`config.mk`:
```
export PLATFORM = ihp-sg13g2
export DESIGN_NAME = alu_share_arbiter
export DESIGN_NICKNAME = d
export VERILOG_FILES = /design/src/rtl/alu_arb_pkg.sv /design/src/rtl/alu_share_arbiter_rr_pick.sv /design/src/rtl/alu_share_arbiter.sv
export SDC_FILE = /design/constraint.sdc
export NUM_CORES = 1
export LEC_CHECK = 0
export BUFFER_PORTS_ARGS = -buffer_cell sg13g2_buf_1
export CAP_MARGIN = 20
export CORE_UTILIZATION = 40
export DETAILED_ROUTE_END_ITERATION = 10
export PLACE_DENSITY_LB_ADDON = 0.15
export RECOVER_POWER = 25
export SKIP_CTS_REPAIR_TIMING = 1
export SYNTH_ARGS = -nofsm -noshare
export SYNTH_HDL_FRONTEND = slang
export SYNTH_SLANG_ARGS = --single-unit
```
`constraint.sdc`:
```
create_clock -name clk -period 2.6 [get_ports clk]
set_clock_uncertainty 0.1 [all_clocks]
set_input_delay 0.52 -clock clk [delete_from_list [all_inputs] [get_ports clk]]
set_output_delay 0.52 -clock clk [all_outputs]
set_load 0.03 [all_outputs]
```
`src/rtl/alu_arb_pkg.sv`:
```
// Shared types for the shared-ALU arbiter: opcodes, response buffer states, id width helper.
// Optional lock feature of the arbiter is enabled with the ALU_ARB_LOCK_EN macro.
package alu_arb_pkg;

    typedef enum logic [1:0] {
        OP_ADD  = 2'd0,
        OP_SUB  = 2'd1,
        OP_EQ   = 2'd2,
        OP_PASS = 2'd3
    } alu_op_e;

    typedef enum logic {
        EMPTY = 1'b0,
        FULL  = 1'b1
    } buf_state_e;

    // An id field is never narrower than one bit, even for a single requester.
    function automatic int id_width(input int n);
        return ($clog2(n) < 1) ? 1 : $clog2(n);
    endfunction

endpackage

```
`src/rtl/alu_share_arbiter_rr_pick.sv`:
```
// Combinational round-robin picker: first valid index at or after the pointer, wrapping.
// Generic so other arbiters can reuse it.
module rr_pick #(
    parameter int NUM_REQ = 4,
    parameter int IDW     = 2
) (
    input  logic [IDW-1:0]     i_ptr,
    input  logic [NUM_REQ-1:0] i_valid,
    output logic [IDW-1:0]     o_grant,
    output logic               o_any_valid
);

    // Scan from the farthest offset down so the closest valid index wins last.
    always_comb begin
        int idx;
        idx         = 0;
        o_grant     = '0;
        o_any_valid = 1'b0;
        for (int k = NUM_REQ - 1; k >= 0; k--) begin
            idx = int'(i_ptr) + k;
            if (idx >= NUM_REQ) begin
                idx = idx - NUM_REQ;
            end
            if (i_valid[idx]) begin
                o_grant     = IDW'(idx);
                o_any_valid = 1'b1;
            end
        end
    end

endmodule

```
`src/rtl/alu_share_arbiter.sv`:
```
// Round-robin sharing of one small ALU among NUM_REQ requesters with a one-entry response buffer.
// Define ALU_ARB_LOCK_EN to add req_lock, which lets the accepted requester keep the pointer (bursts).
module alu_share_arbiter
    import alu_arb_pkg::*;
#(
    parameter  int NUM_REQ = 4,
    parameter  int WIDTH   = 4,
    localparam int IDW     = id_width(NUM_REQ)
) (
    input  logic                     clk,
    input  logic                     rst_n,
    input  logic [NUM_REQ-1:0]       req_valid,
    output logic [NUM_REQ-1:0]       req_ready,
    input  logic [2*NUM_REQ-1:0]     req_op,
    input  logic [WIDTH*NUM_REQ-1:0] req_a,
    input  logic [WIDTH*NUM_REQ-1:0] req_b,
`ifdef ALU_ARB_LOCK_EN
    input  logic [NUM_REQ-1:0]       req_lock,
`endif
    output logic                     rsp_valid,
    input  logic                     rsp_ready,
    output logic [WIDTH-1:0]         rsp_data,
    output logic [IDW-1:0]           rsp_id
);

    buf_state_e       r_state;
    buf_state_e       w_stateNext;
    logic [IDW-1:0]   r_ptr;
    logic [IDW-1:0]   w_ptrNext;
    logic [IDW-1:0]   w_grant;
    logic             w_anyValid;
    logic             w_canAccept;
    logic             w_accept;
    alu_op_e          w_op;
    logic [WIDTH-1:0] w_a;
    logic [WIDTH-1:0] w_b;
    logic [WIDTH-1:0] w_aluResult;
    logic [WIDTH-1:0] r_rspData;
    logic [IDW-1:0]   r_rspId;

    rr_pick #(
        .NUM_REQ (NUM_REQ),
        .IDW     (IDW)
    ) u_pick (
        .i_ptr       (r_ptr),
        .i_valid     (req_valid),
        .o_grant     (w_grant),
        .o_any_valid (w_anyValid)
    );

    // Gating with rst_n keeps req_ready low while reset is held, even though the buffer reads EMPTY.
    assign w_canAccept = rst_n & ((r_state == EMPTY) | rsp_ready);
    assign w_accept    = w_anyValid & w_canAccept;

    always_comb begin
        req_ready = '0;
        if (w_anyValid) begin
            req_ready[w_grant] = w_canAccept;
        end
    end

    assign w_op = alu_op_e'(req_op[2*int'(w_grant) +: 2]);
    assign w_a  = req_a[WIDTH*int'(w_grant) +: WIDTH];
    assign w_b  = req_b[WIDTH*int'(w_grant) +: WIDTH];

    always_comb begin
        w_aluResult = '0;
        case (w_op)
            OP_ADD:  w_aluResult = w_a + w_b;
            OP_SUB:  w_aluResult = w_a - w_b;
            OP_EQ:   w_aluResult = {{(WIDTH-1){1'b0}}, (w_a == w_b)};
            OP_PASS: w_aluResult = w_a;
            default: w_aluResult = '0;
        endcase
    end

    // The pointer only moves on an accept, so a stalled grant keeps its turn.
    always_comb begin
        w_ptrNext = r_ptr;
        if (w_accept) begin
            if (int'(w_grant) == NUM_REQ - 1) begin
                w_ptrNext = '0;
            end else begin
                w_ptrNext = w_grant + 1'b1;
            end
`ifdef ALU_ARB_LOCK_EN
            if (req_lock[w_grant]) begin
                w_ptrNext = w_grant;
            end
`endif
        end
    end

    always_comb begin
        w_stateNext = r_state;
        case (r_state)
            EMPTY: begin
                if (w_accept) begin
                    w_stateNext = FULL;
                end
            end
            FULL: begin
                if (!w_accept && rsp_ready) begin
                    w_stateNext = EMPTY;
                end
            end
            default: w_stateNext = EMPTY;
        endcase
    end

    always_ff @(posedge clk or negedge rst_n) begin
        if (!rst_n) begin
            r_state   <= EMPTY;
            r_ptr     <= '0;
            r_rspData <= '0;
            r_rspId   <= '0;
        end else begin
            r_state <= w_stateNext;
            r_ptr   <= w_ptrNext;
            if (w_accept) begin
                r_rspData <= w_aluResult;
                r_rspId   <= w_grant;
            end
        end
    end

    assign rsp_valid = (r_state == FULL);
    assign rsp_data  = r_rspData;
    assign rsp_id    = r_rspId;

endmodule

```
==> results of run 1 <==
==> sequential cells by signal (all words and copies together) (netlist names) <==
register,flops
rsp_data,4
r_ptr,2
rsp_id,2
rsp_valid,1
==> final cells by class <==
cell class              count  area (sq um)  share of cell area
repair buffers             69         508.0              0.2275
clock inverters             1         5.443            0.002437
clock buffers               3         27.22             0.01219
inverters                   7         38.10             0.01706
flip-flops and latches      9         440.9              0.1974
multi-input cells          91          1214              0.5435
==> synthesized netlist by cell type (3+ instances only) <==
master    count  area share
a221oi_1      3       0.024
mux2_1        3       0.030
inv_1         7       0.021
o21ai_1      11       0.055
xor2_1        4       0.032
buf_8         4       0.052
nand2_1      11       0.044
mux4_1       10        0.21
nor2_1        5       0.020
nor2b_1       4       0.020
xnor2_1       4       0.032
and2_1        3       0.015
dfrbpq_1      9        0.24
a21oi_1      10       0.050
a21o_1        3       0.021
nor3_1        5       0.025
==> per-layer routing <==
metal   vias up  track usage
Metal5        -            0
Metal3        8      0.08356
Metal4        0            0
Metal1      566            -
Metal2      439       0.1587
==> worst min-delay path: cells and delay by family (launching register included) <==
| family | cells | cell delay [ns] |
|---|---|---|
| compound gates | 1 | 0.04 |
| flops | 1 | 0.18 |
| simple gates | 1 | 0.04 |
==> cell usage in the layout (no fill, tap or decap) <==
cell,instances
nand2_1,11
or4_1,1
a21o_1,3
and2_1,3
nor3_1,5
buf_1,68
dfrbpq_1,9
inv_1,8
a221oi_1,3
or2_1,2
xnor2_1,4
a22oi_1,2
nand3b_1,2
mux4_1,10
nor4_1,1
nand3_1,2
or2_2,1
mux2_1,3
nor2_1,5
buf_4,1
a21oi_1,10
o21ai_1,11
nor2b_1,4
nor2b_2,2
buf_2,3
xor2_1,4
nand4_1,1
nand2b_1,1
==> how the worst max path moves through the flow <==
stage	from	to	slack [ns]
floorplan	rsp_ready	req_ready[0]	0.56
global placement	req_valid[1]	rsp_data[2]	0.32
detailed placement	req_valid[0]	rsp_data[0]	0.27
CTS	req_valid[1]	req_ready[3]	0.34
global route	req_valid[1]	req_ready[3]	0.23
finish	req_valid[1]	req_ready[3]	0.34
==> kinds of logic (layout without fill, tap and decap cells) <==
group | count (synthesis) | in the layout | synth area share
xor+xnor | 8 | 8 | 0.06343
compound gates | 29 | 29 | 0.1605
mux | 13 | 13 | 0.2379
flops | 9 | 9 | 0.2408
buf+inv | 15 | 80 | 0.09614
simple gates | 41 | 41 | 0.2012
==> power by group through the flow <==
| stage | clock network (mW) | logic (mW) | registers (mW) |
|---|---|---|---|
| 3_3_place_gp | 0 | 0.551 | 0.279 |
| 5_1_grt | 0.0589 | 0.612 | 0.282 |
| 4_1_cts | 0.0533 | 0.559 | 0.279 |
| 3_5_place_dp | 0 | 0.558 | 0.281 |
| 6_report | 0.0514 | 0.556 | 0.277 |
| 2_1_floorplan | 0 | 0.453 | 0.311 |
==> results.txt, run 1 <==
DR WL/cell: 23.64 um
All-Layer GR Usage: 0.05797
CTS HTree Levels: 1
endpoint type of the worst setup path: primary output
crit path time final: 2.264 ns
Starting Density: 0.4239
worst path required time: 1.98 ns
worst r2r dst: rsp_data[0]
Synth Flop Type: dfrbpq_1
Bufs and invs on worst path: 5
Placement Setup Slack: 0.2665 ns
fin util: 0.5172
Post-Place Cells: 176
Hold EP: rsp_id[1]
Max Fclk: 441.6 MHz
Comb pwr share: 0.628
die span in x: 102.7 um
Leakage: 139.8 nW
Root Buffer: buf_2
I/O Pins: 58
number of global-route vias before repair: 1,091
synth unique cells: 28
Slew @ Worst Pin: 0.2528 ns
Well Taps: 0
vias after detailed routing: 1,013
area delta synth->final: 22.00%
Metal3 wire len: 1.749 mm
die area: 10,540 sq um
Slew headroom: 0.8992
setup violators final: 0
Die Ht: 102.7 um
Max-cap violations: 0
initial antenna violation count: 0
core area: 4318 sq um
largest net degree at the start of global routing: 9
clock sink count: 9
Worst path max stage delay: 0.24 ns
WHS: 0.1908 ns
Nets: 228
CP Launch Type: input port
GR Overflow Total: 0
Routed Antenna Nets: 0
status: finished, final reports clean
DRT iter0 DRCs: 50
Slowest cell on crit path: buf_1
maximum fanout along the worst path: 8
Pint: 0.5493 mW
ANT cells: 0
WL Metal4: 36 um
CTS max path bufs: 2
DR top layer: Metal4
r2r startpoint: r_ptr[0]
Net Switching: 0.3352 mW
switching share of power: 0.3789
Post-Syn Nets: 162
Hold Crit Class: reg -> reg
FILL cells: 256
RD Place Congestion: 0.6098
FF-to-FF path depth: 10
Clock Power Share: 0.058
yosys synthesis warning count: 1
clk slew on worst S/H paths: 0.05 ns
Vias/cell: 5.628
Post-Synthesis Cell Area: 1831 sq um
WL final: 4.256 mm
CTS tree: done
setup TNS: 0 ns
DRC Markers: 0
crit path kind: in -> out
CTS buffer count: 3
Synth Area per Inst: 15.92 sq um
Metal2 WL: 2.471 mm
WP data arrival: 1.64 ns
Syn Inst Count: 115
Tot Pwr: 0.8846 mW
Placed Area: 2201 sq um
period utilisation layout: 0.8709
maximum VDD drop: 2.871 mV
Final WS setup: 0.3356 ns
Max Slew Vio Count: 0
Final Hold Fails: 0
Seq pwr share: 0.314
synthesis-stage register bit count: 9
drt first pass iters: 5
CP Cell Sequence: buf_1 -> nor2b_2 -> a21oi_1 -> a221oi_1 -> buf_1 -> buf_1 -> inv_1 -> nor3_1 -> buf_1
worst hold start: rsp_id[1]
unrepaired setup endpoints after global routing: no
Seq/Total Area, Yosys: 0.2408
first-pass GRT wire length: 6.760 mm
CP dominant cell by count: buf_1
Layout Cells excl Fill: 180
max-fanout violation count: 0
FF-to-FF setup slack: 0.68 ns
cell row count: 17
Design Area, Final: 2234 sq um
Worst Hold Depth: 2
power per cell area: 396.1 nW/um^2
share of cells above drive strength 1: 0.03889
Worst path top cell family by delay: buffers and inverters
DP HPWL: 3.840 mm
IO Port Bufs: 57
critical path depth: 9
Clk Latency, worst-skew pair: 0.15 ns
(Power assumes the default switching activity.)
==> run 2, diff against run 1 <==
Settings changed: CORE_UTILIZATION 40 to 30.
==> results.txt, run 2 (synthesis results as in run 1) <==
Final Hold Fails: 0
Post-Place Cells: 179
max-fanout violation count: 0
clock sink count: 9
Worst path top cell family by delay: buffers and inverters
ANT cells: 0
power per cell area: 405.0 nW/um^2
All-Layer GR Usage: 0.05022
CP Launch Type: input port
period utilisation layout: 0.8812
Comb pwr share: 0.618
Max Fclk: 436.5 MHz
share of cells above drive strength 1: 0.03825
DR WL/cell: 24.35 um
setup violators final: 0
FILL cells: 398
I/O Pins: 58
maximum VDD drop: 1.745 mV
Well Taps: 0
vias after detailed routing: 1,042
Clock Power Share: 0.080
Max Slew Vio Count: 0
WL final: 4.456 mm
Die Ht: 113.1 um
crit path time final: 2.291 ns
Nets: 231
DRT iter0 DRCs: 31
FF-to-FF path depth: 11
Net Switching: 0.3459 mW
WP data arrival: 1.67 ns
Leakage: 232.6 nW
Vias/cell: 5.694
CTS tree: done
Worst Hold Depth: 2
WHS: 0.2033 ns
core area: 5879 sq um
Hold EP: rsp_id[1]
crit path kind: in -> out
commonest non-fill, non-tap cells in the layout: buf_1 (71), nand2_1 (11), o21ai_1 (11)
Pint: 0.5716 mW
endpoint type of the worst setup path: primary output
Worst path max stage delay: 0.20 ns
worst r2r dst: rsp_data[0]
largest net degree at the start of global routing: 9
Starting Density: 0.3114
Slew headroom: 0.9098
FF-to-FF setup slack: 0.63 ns
DP HPWL: 4.014 mm
initial antenna violation count: 0
status: finished, final reports clean
maximum fanout along the worst path: 7
Final WS setup: 0.3088 ns
Slew @ Worst Pin: 0.2263 ns
max reg flops: 4
die span in x: 113.1 um
number of global-route vias before repair: 1,170
CP dominant cell by count: buf_1
CP Cell Sequence: buf_1 -> nor2b_1 -> a221oi_1 -> nor2b_2 -> buf_2 -> buf_1 -> inv_1 -> nor3_1 -> buf_1
Hold Crit Class: reg -> reg
clk slew on worst S/H paths: 0.04 ns
CTS buffer count: 3
Max-cap violations: 0
r2r startpoint: r_ptr[0]
DRC Markers: 0
cell row count: 20
CTS max path bufs: 2
worst hold start: rsp_id[1]
worst path required time: 1.98 ns
Layout Cells excl Fill: 183
commonest non-fill, non-tap cell in the layout: buf_1
Clk Latency, worst-skew pair: 0.16 ns
unrepaired setup endpoints after global routing: no
drt first pass iters: 4
first-pass GRT wire length: 7.192 mm
Root Buffer: buf_4
die area: 12,800 sq um
Seq pwr share: 0.303
switching share of power: 0.3769
Slowest cell on crit path: buf_2
Routed Antenna Nets: 0
CTS HTree Levels: 1
RD Place Congestion: 0.5930
IO Port Bufs: 57
area delta synth->final: 23.79%
GR Overflow Total: 0
Placement Setup Slack: 0.1723 ns
Bufs and invs on worst path: 5
setup TNS: 0 ns
-- run 2: cell types whose count changed in the layout (fill, tap and decap cells not counted), sizes merged --
cell  before  now
buf       72   75
-- run 2: final cells by class --
cell class	instances	area (sq um)	area share
clock buffer	3	43.55	0.01922
clock inverter	1	5.443	0.002402
inverter	7	38.10	0.01681
multi-input combinational	91	1214	0.5356
sequential	9	440.9	0.1946
timing repair buffer	72	524.4	0.2314
-- run 2: power by group through the flow --
| stage | Clock, mW | Combinational (mW) | Sequential (mW) |
|---|---|---|---|
| 4_1_cts | 0.0759 | 0.573 | 0.279 |
| 6_report | 0.0730 | 0.567 | 0.278 |
| 3_3_place_gp | 0 | 0.562 | 0.281 |
| 2_1_floorplan | 0 | 0.453 | 0.311 |
| 3_5_place_dp | 0 | 0.573 | 0.280 |
| 5_1_grt | 0.0827 | 0.627 | 0.283 |
-- run 2: through the flow --
| stage | power, mW | instance area [sq um] | util |
|---|---|---|---|
| floorplan | 0.7647 | 1831 | - |
| global placement | 0.8423 | 2217 | 0.3772 |
| detailed placement | 0.8528 | 2217 | 0.3772 |
| CTS | 0.9278 | 2266 | 0.3855 |
| global route | 0.9934 | 2266 | 0.3855 |
| finish | 0.9178 | 2266 | 0.3855 |
-- run 2: routing by layer --
layer   vias up  part of all wire  global-route usage  routed length, um
Metal5        -                 0                   0                  0
Metal4        0             0.012                   0                 52
Metal1      577                 -                   -                  -
Metal3       17              0.53             0.09200               2363
Metal2      448              0.46              0.1105               2040
-- run 2: worst max path at each step --
stage	from	end	slack, ns	cells after the start
floorplan	rsp_ready	req_ready[0]	0.56	6
global placement	req_valid[1]	rsp_data[2]	0.25	13
detailed placement	req_valid[2]	rsp_data[0]	0.17	12
CTS	req_valid[2]	req_ready[3]	0.29	9
global route	req_valid[1]	rsp_data[3]	0.18	11
finish	req_valid[2]	req_ready[3]	0.31	9
-- run 2: worst reg2reg max path, stage by stage (launching register included) --
cell and delay (ns):
dfrbpq_1 0.20, nor2b_1 0.06, o21ai_1 0.09, nor2b_2 0.23
buf_2 0.20, buf_1 0.17, mux4_1 0.28, xnor2_1 0.14
nand3_1 0.11, o21ai_1 0.10, mux2_1 0.11, mux2_1 0.09
==> run 3, diff against run 2 <==
Clock period 2.6 ns to 2.94 ns, I/O delays scaled along.
==> results.txt, run 3 (synthesis results as in run 1) <==
clock sink count: 9
die area: 12,800 sq um
setup TNS: 0 ns
Layout Cells excl Fill: 178
IO Port Bufs: 57
Tot Pwr: 0.8010 mW
CTS HTree Levels: 1
r2r startpoint: r_ptr[1]
Root Buffer: buf_4
commonest non-fill, non-tap cells in the layout: buf_1 (65), nand2_1 (11), o21ai_1 (11)
Leakage: 235.3 nW
GR Overflow Total: 0
Nets: 226
drt first pass iters: 4
Vias/cell: 5.848
max-fanout violation count: 0
vias after detailed routing: 1,041
largest net degree at the start of global routing: 9
switching share of power: 0.3754
area delta synth->final: 21.90%
DP HPWL: 4.023 mm
Max Slew Vio Count: 0
WL final: 4.417 mm
Seq pwr share: 0.306
maximum fanout along the worst path: 8
Max-cap violations: 0
Comb pwr share: 0.613
cell row count: 20
clk slew on worst S/H paths: 0.04 ns
maximum VDD drop: 1.737 mV
crit path kind: in -> reg
All-Layer GR Usage: 0.04932
DR WL/cell: 24.81 um
max reg flops: 4
FF-to-FF setup slack: 0.94 ns
Clock Power Share: 0.081
Routed Antenna Nets: 0
period utilisation layout: 0.7907
Slew headroom: 0.8922
Critical Path Sink: rsp_data[0]
CTS max path bufs: 2
Clk Latency, worst-skew pair: 0.16 ns
status: finished, final reports clean
Max Fclk: 430.1 MHz
Pint: 0.5001 mW
DRC Markers: 0
CP Launch Type: input port
commonest non-fill, non-tap cell in the layout: buf_1
I/O Pins: 58
share of cells above drive strength 1: 0.04494
number of global-route vias before repair: 1,133
initial antenna violation count: 0
RD Place Congestion: 0.6252
first-pass GRT wire length: 6.976 mm
WP data arrival: 2.27 ns
power per cell area: 358.9 nW/um^2
Post-Place Cells: 174
DRT iter0 DRCs: 41
Starting Density: 0.3114
Placed Area: 2183 sq um
Hold Crit Class: reg -> reg
FILL cells: 390
worst path required time: 2.89 ns
unrepaired setup endpoints after global routing: no
setup violators final: 0
die span in x: 113.1 um
ANT cells: 0
CTS buffer count: 3
worst r2r dst: rsp_data[0]
Die Ht: 113.1 um
Well Taps: 0
Slew @ Worst Pin: 0.2702 ns
endpoint type of the worst setup path: register
Net Switching: 0.3007 mW
FF-to-FF path depth: 10
crit path time final: 2.325 ns
core area: 5879 sq um
CTS tree: done
Final Hold Fails: 0
CP startpoint: req_valid[0]
Design Area, Final: 2232 sq um
==> run 3: changes by cell type in the layout (fill, tap and decap cells not counted) <==
cell	previous run	this run
buf_1	71	65
buf_2	1	2
==> run 3: worst max-delay path: stages <==
cell,delay [ns]
buf_1,0.07
nor2b_1,0.09
o21ai_1,0.09
nor2b_2,0.29
buf_2,0.25
mux4_1,0.34
xnor2_1,0.14
nand3_1,0.11
o21ai_1,0.11
mux2_1,0.12
mux2_1,0.09
==> run 3: power groups by stage <==
stage	sequential, mW	combinational (mW)	clock [mW]
floorplan	0.275	0.401	0
global route	0.251	0.541	0.0719
CTS	0.247	0.496	0.0672
global placement	0.248	0.489	0
detailed placement	0.248	0.496	0
finish	0.245	0.491	0.0648
==> run 3: how the worst min path moves through the flow <==
stage                   start         to  slack (ns)  depth (start not counted)
global placement    rsp_id[1]  rsp_id[1]        0.17                          2
global route        rsp_id[0]  rsp_id[0]        0.22                          1
floorplan            r_ptr[0]   r_ptr[0]        0.19                          2
detailed placement  rsp_id[1]  rsp_id[1]        0.18                          2
CTS                 rsp_id[1]  rsp_id[1]        0.19                          2
finish              rsp_id[1]  rsp_id[1]        0.18                          2
==> run 3: final cells by class <==
type	instances	area, sq um	share of cell area
Clock inverter	1	5.443	0.002439
Sequential cell	9	440.9	0.1976
Timing Repair Buffer	67	489.9	0.2195
Clock buffer	3	43.55	0.01951
Multi-Input combinational cell	91	1214	0.5439
Inverter	7	38.10	0.01707
==> run 3: stage by stage <==
stage	setup WS (ns)	util	hold slack, ns
final	0.6152	0.3796	0.1810
after CTS	0.6114	0.3796	0.1866
after global placement	0.4647	0.3713	0.1713
after global routing	0.4462	0.3796	0.2207
after floorplan	0.7650	-	0.1919
after detailed placement	0.4442	0.3713	0.1760
==> run 3: routing by layer <==
metal,wire length (um),track usage
Metal5,0,0
Metal4,44,0
Metal3,2350,0.09086
Metal2,2023,0.1079
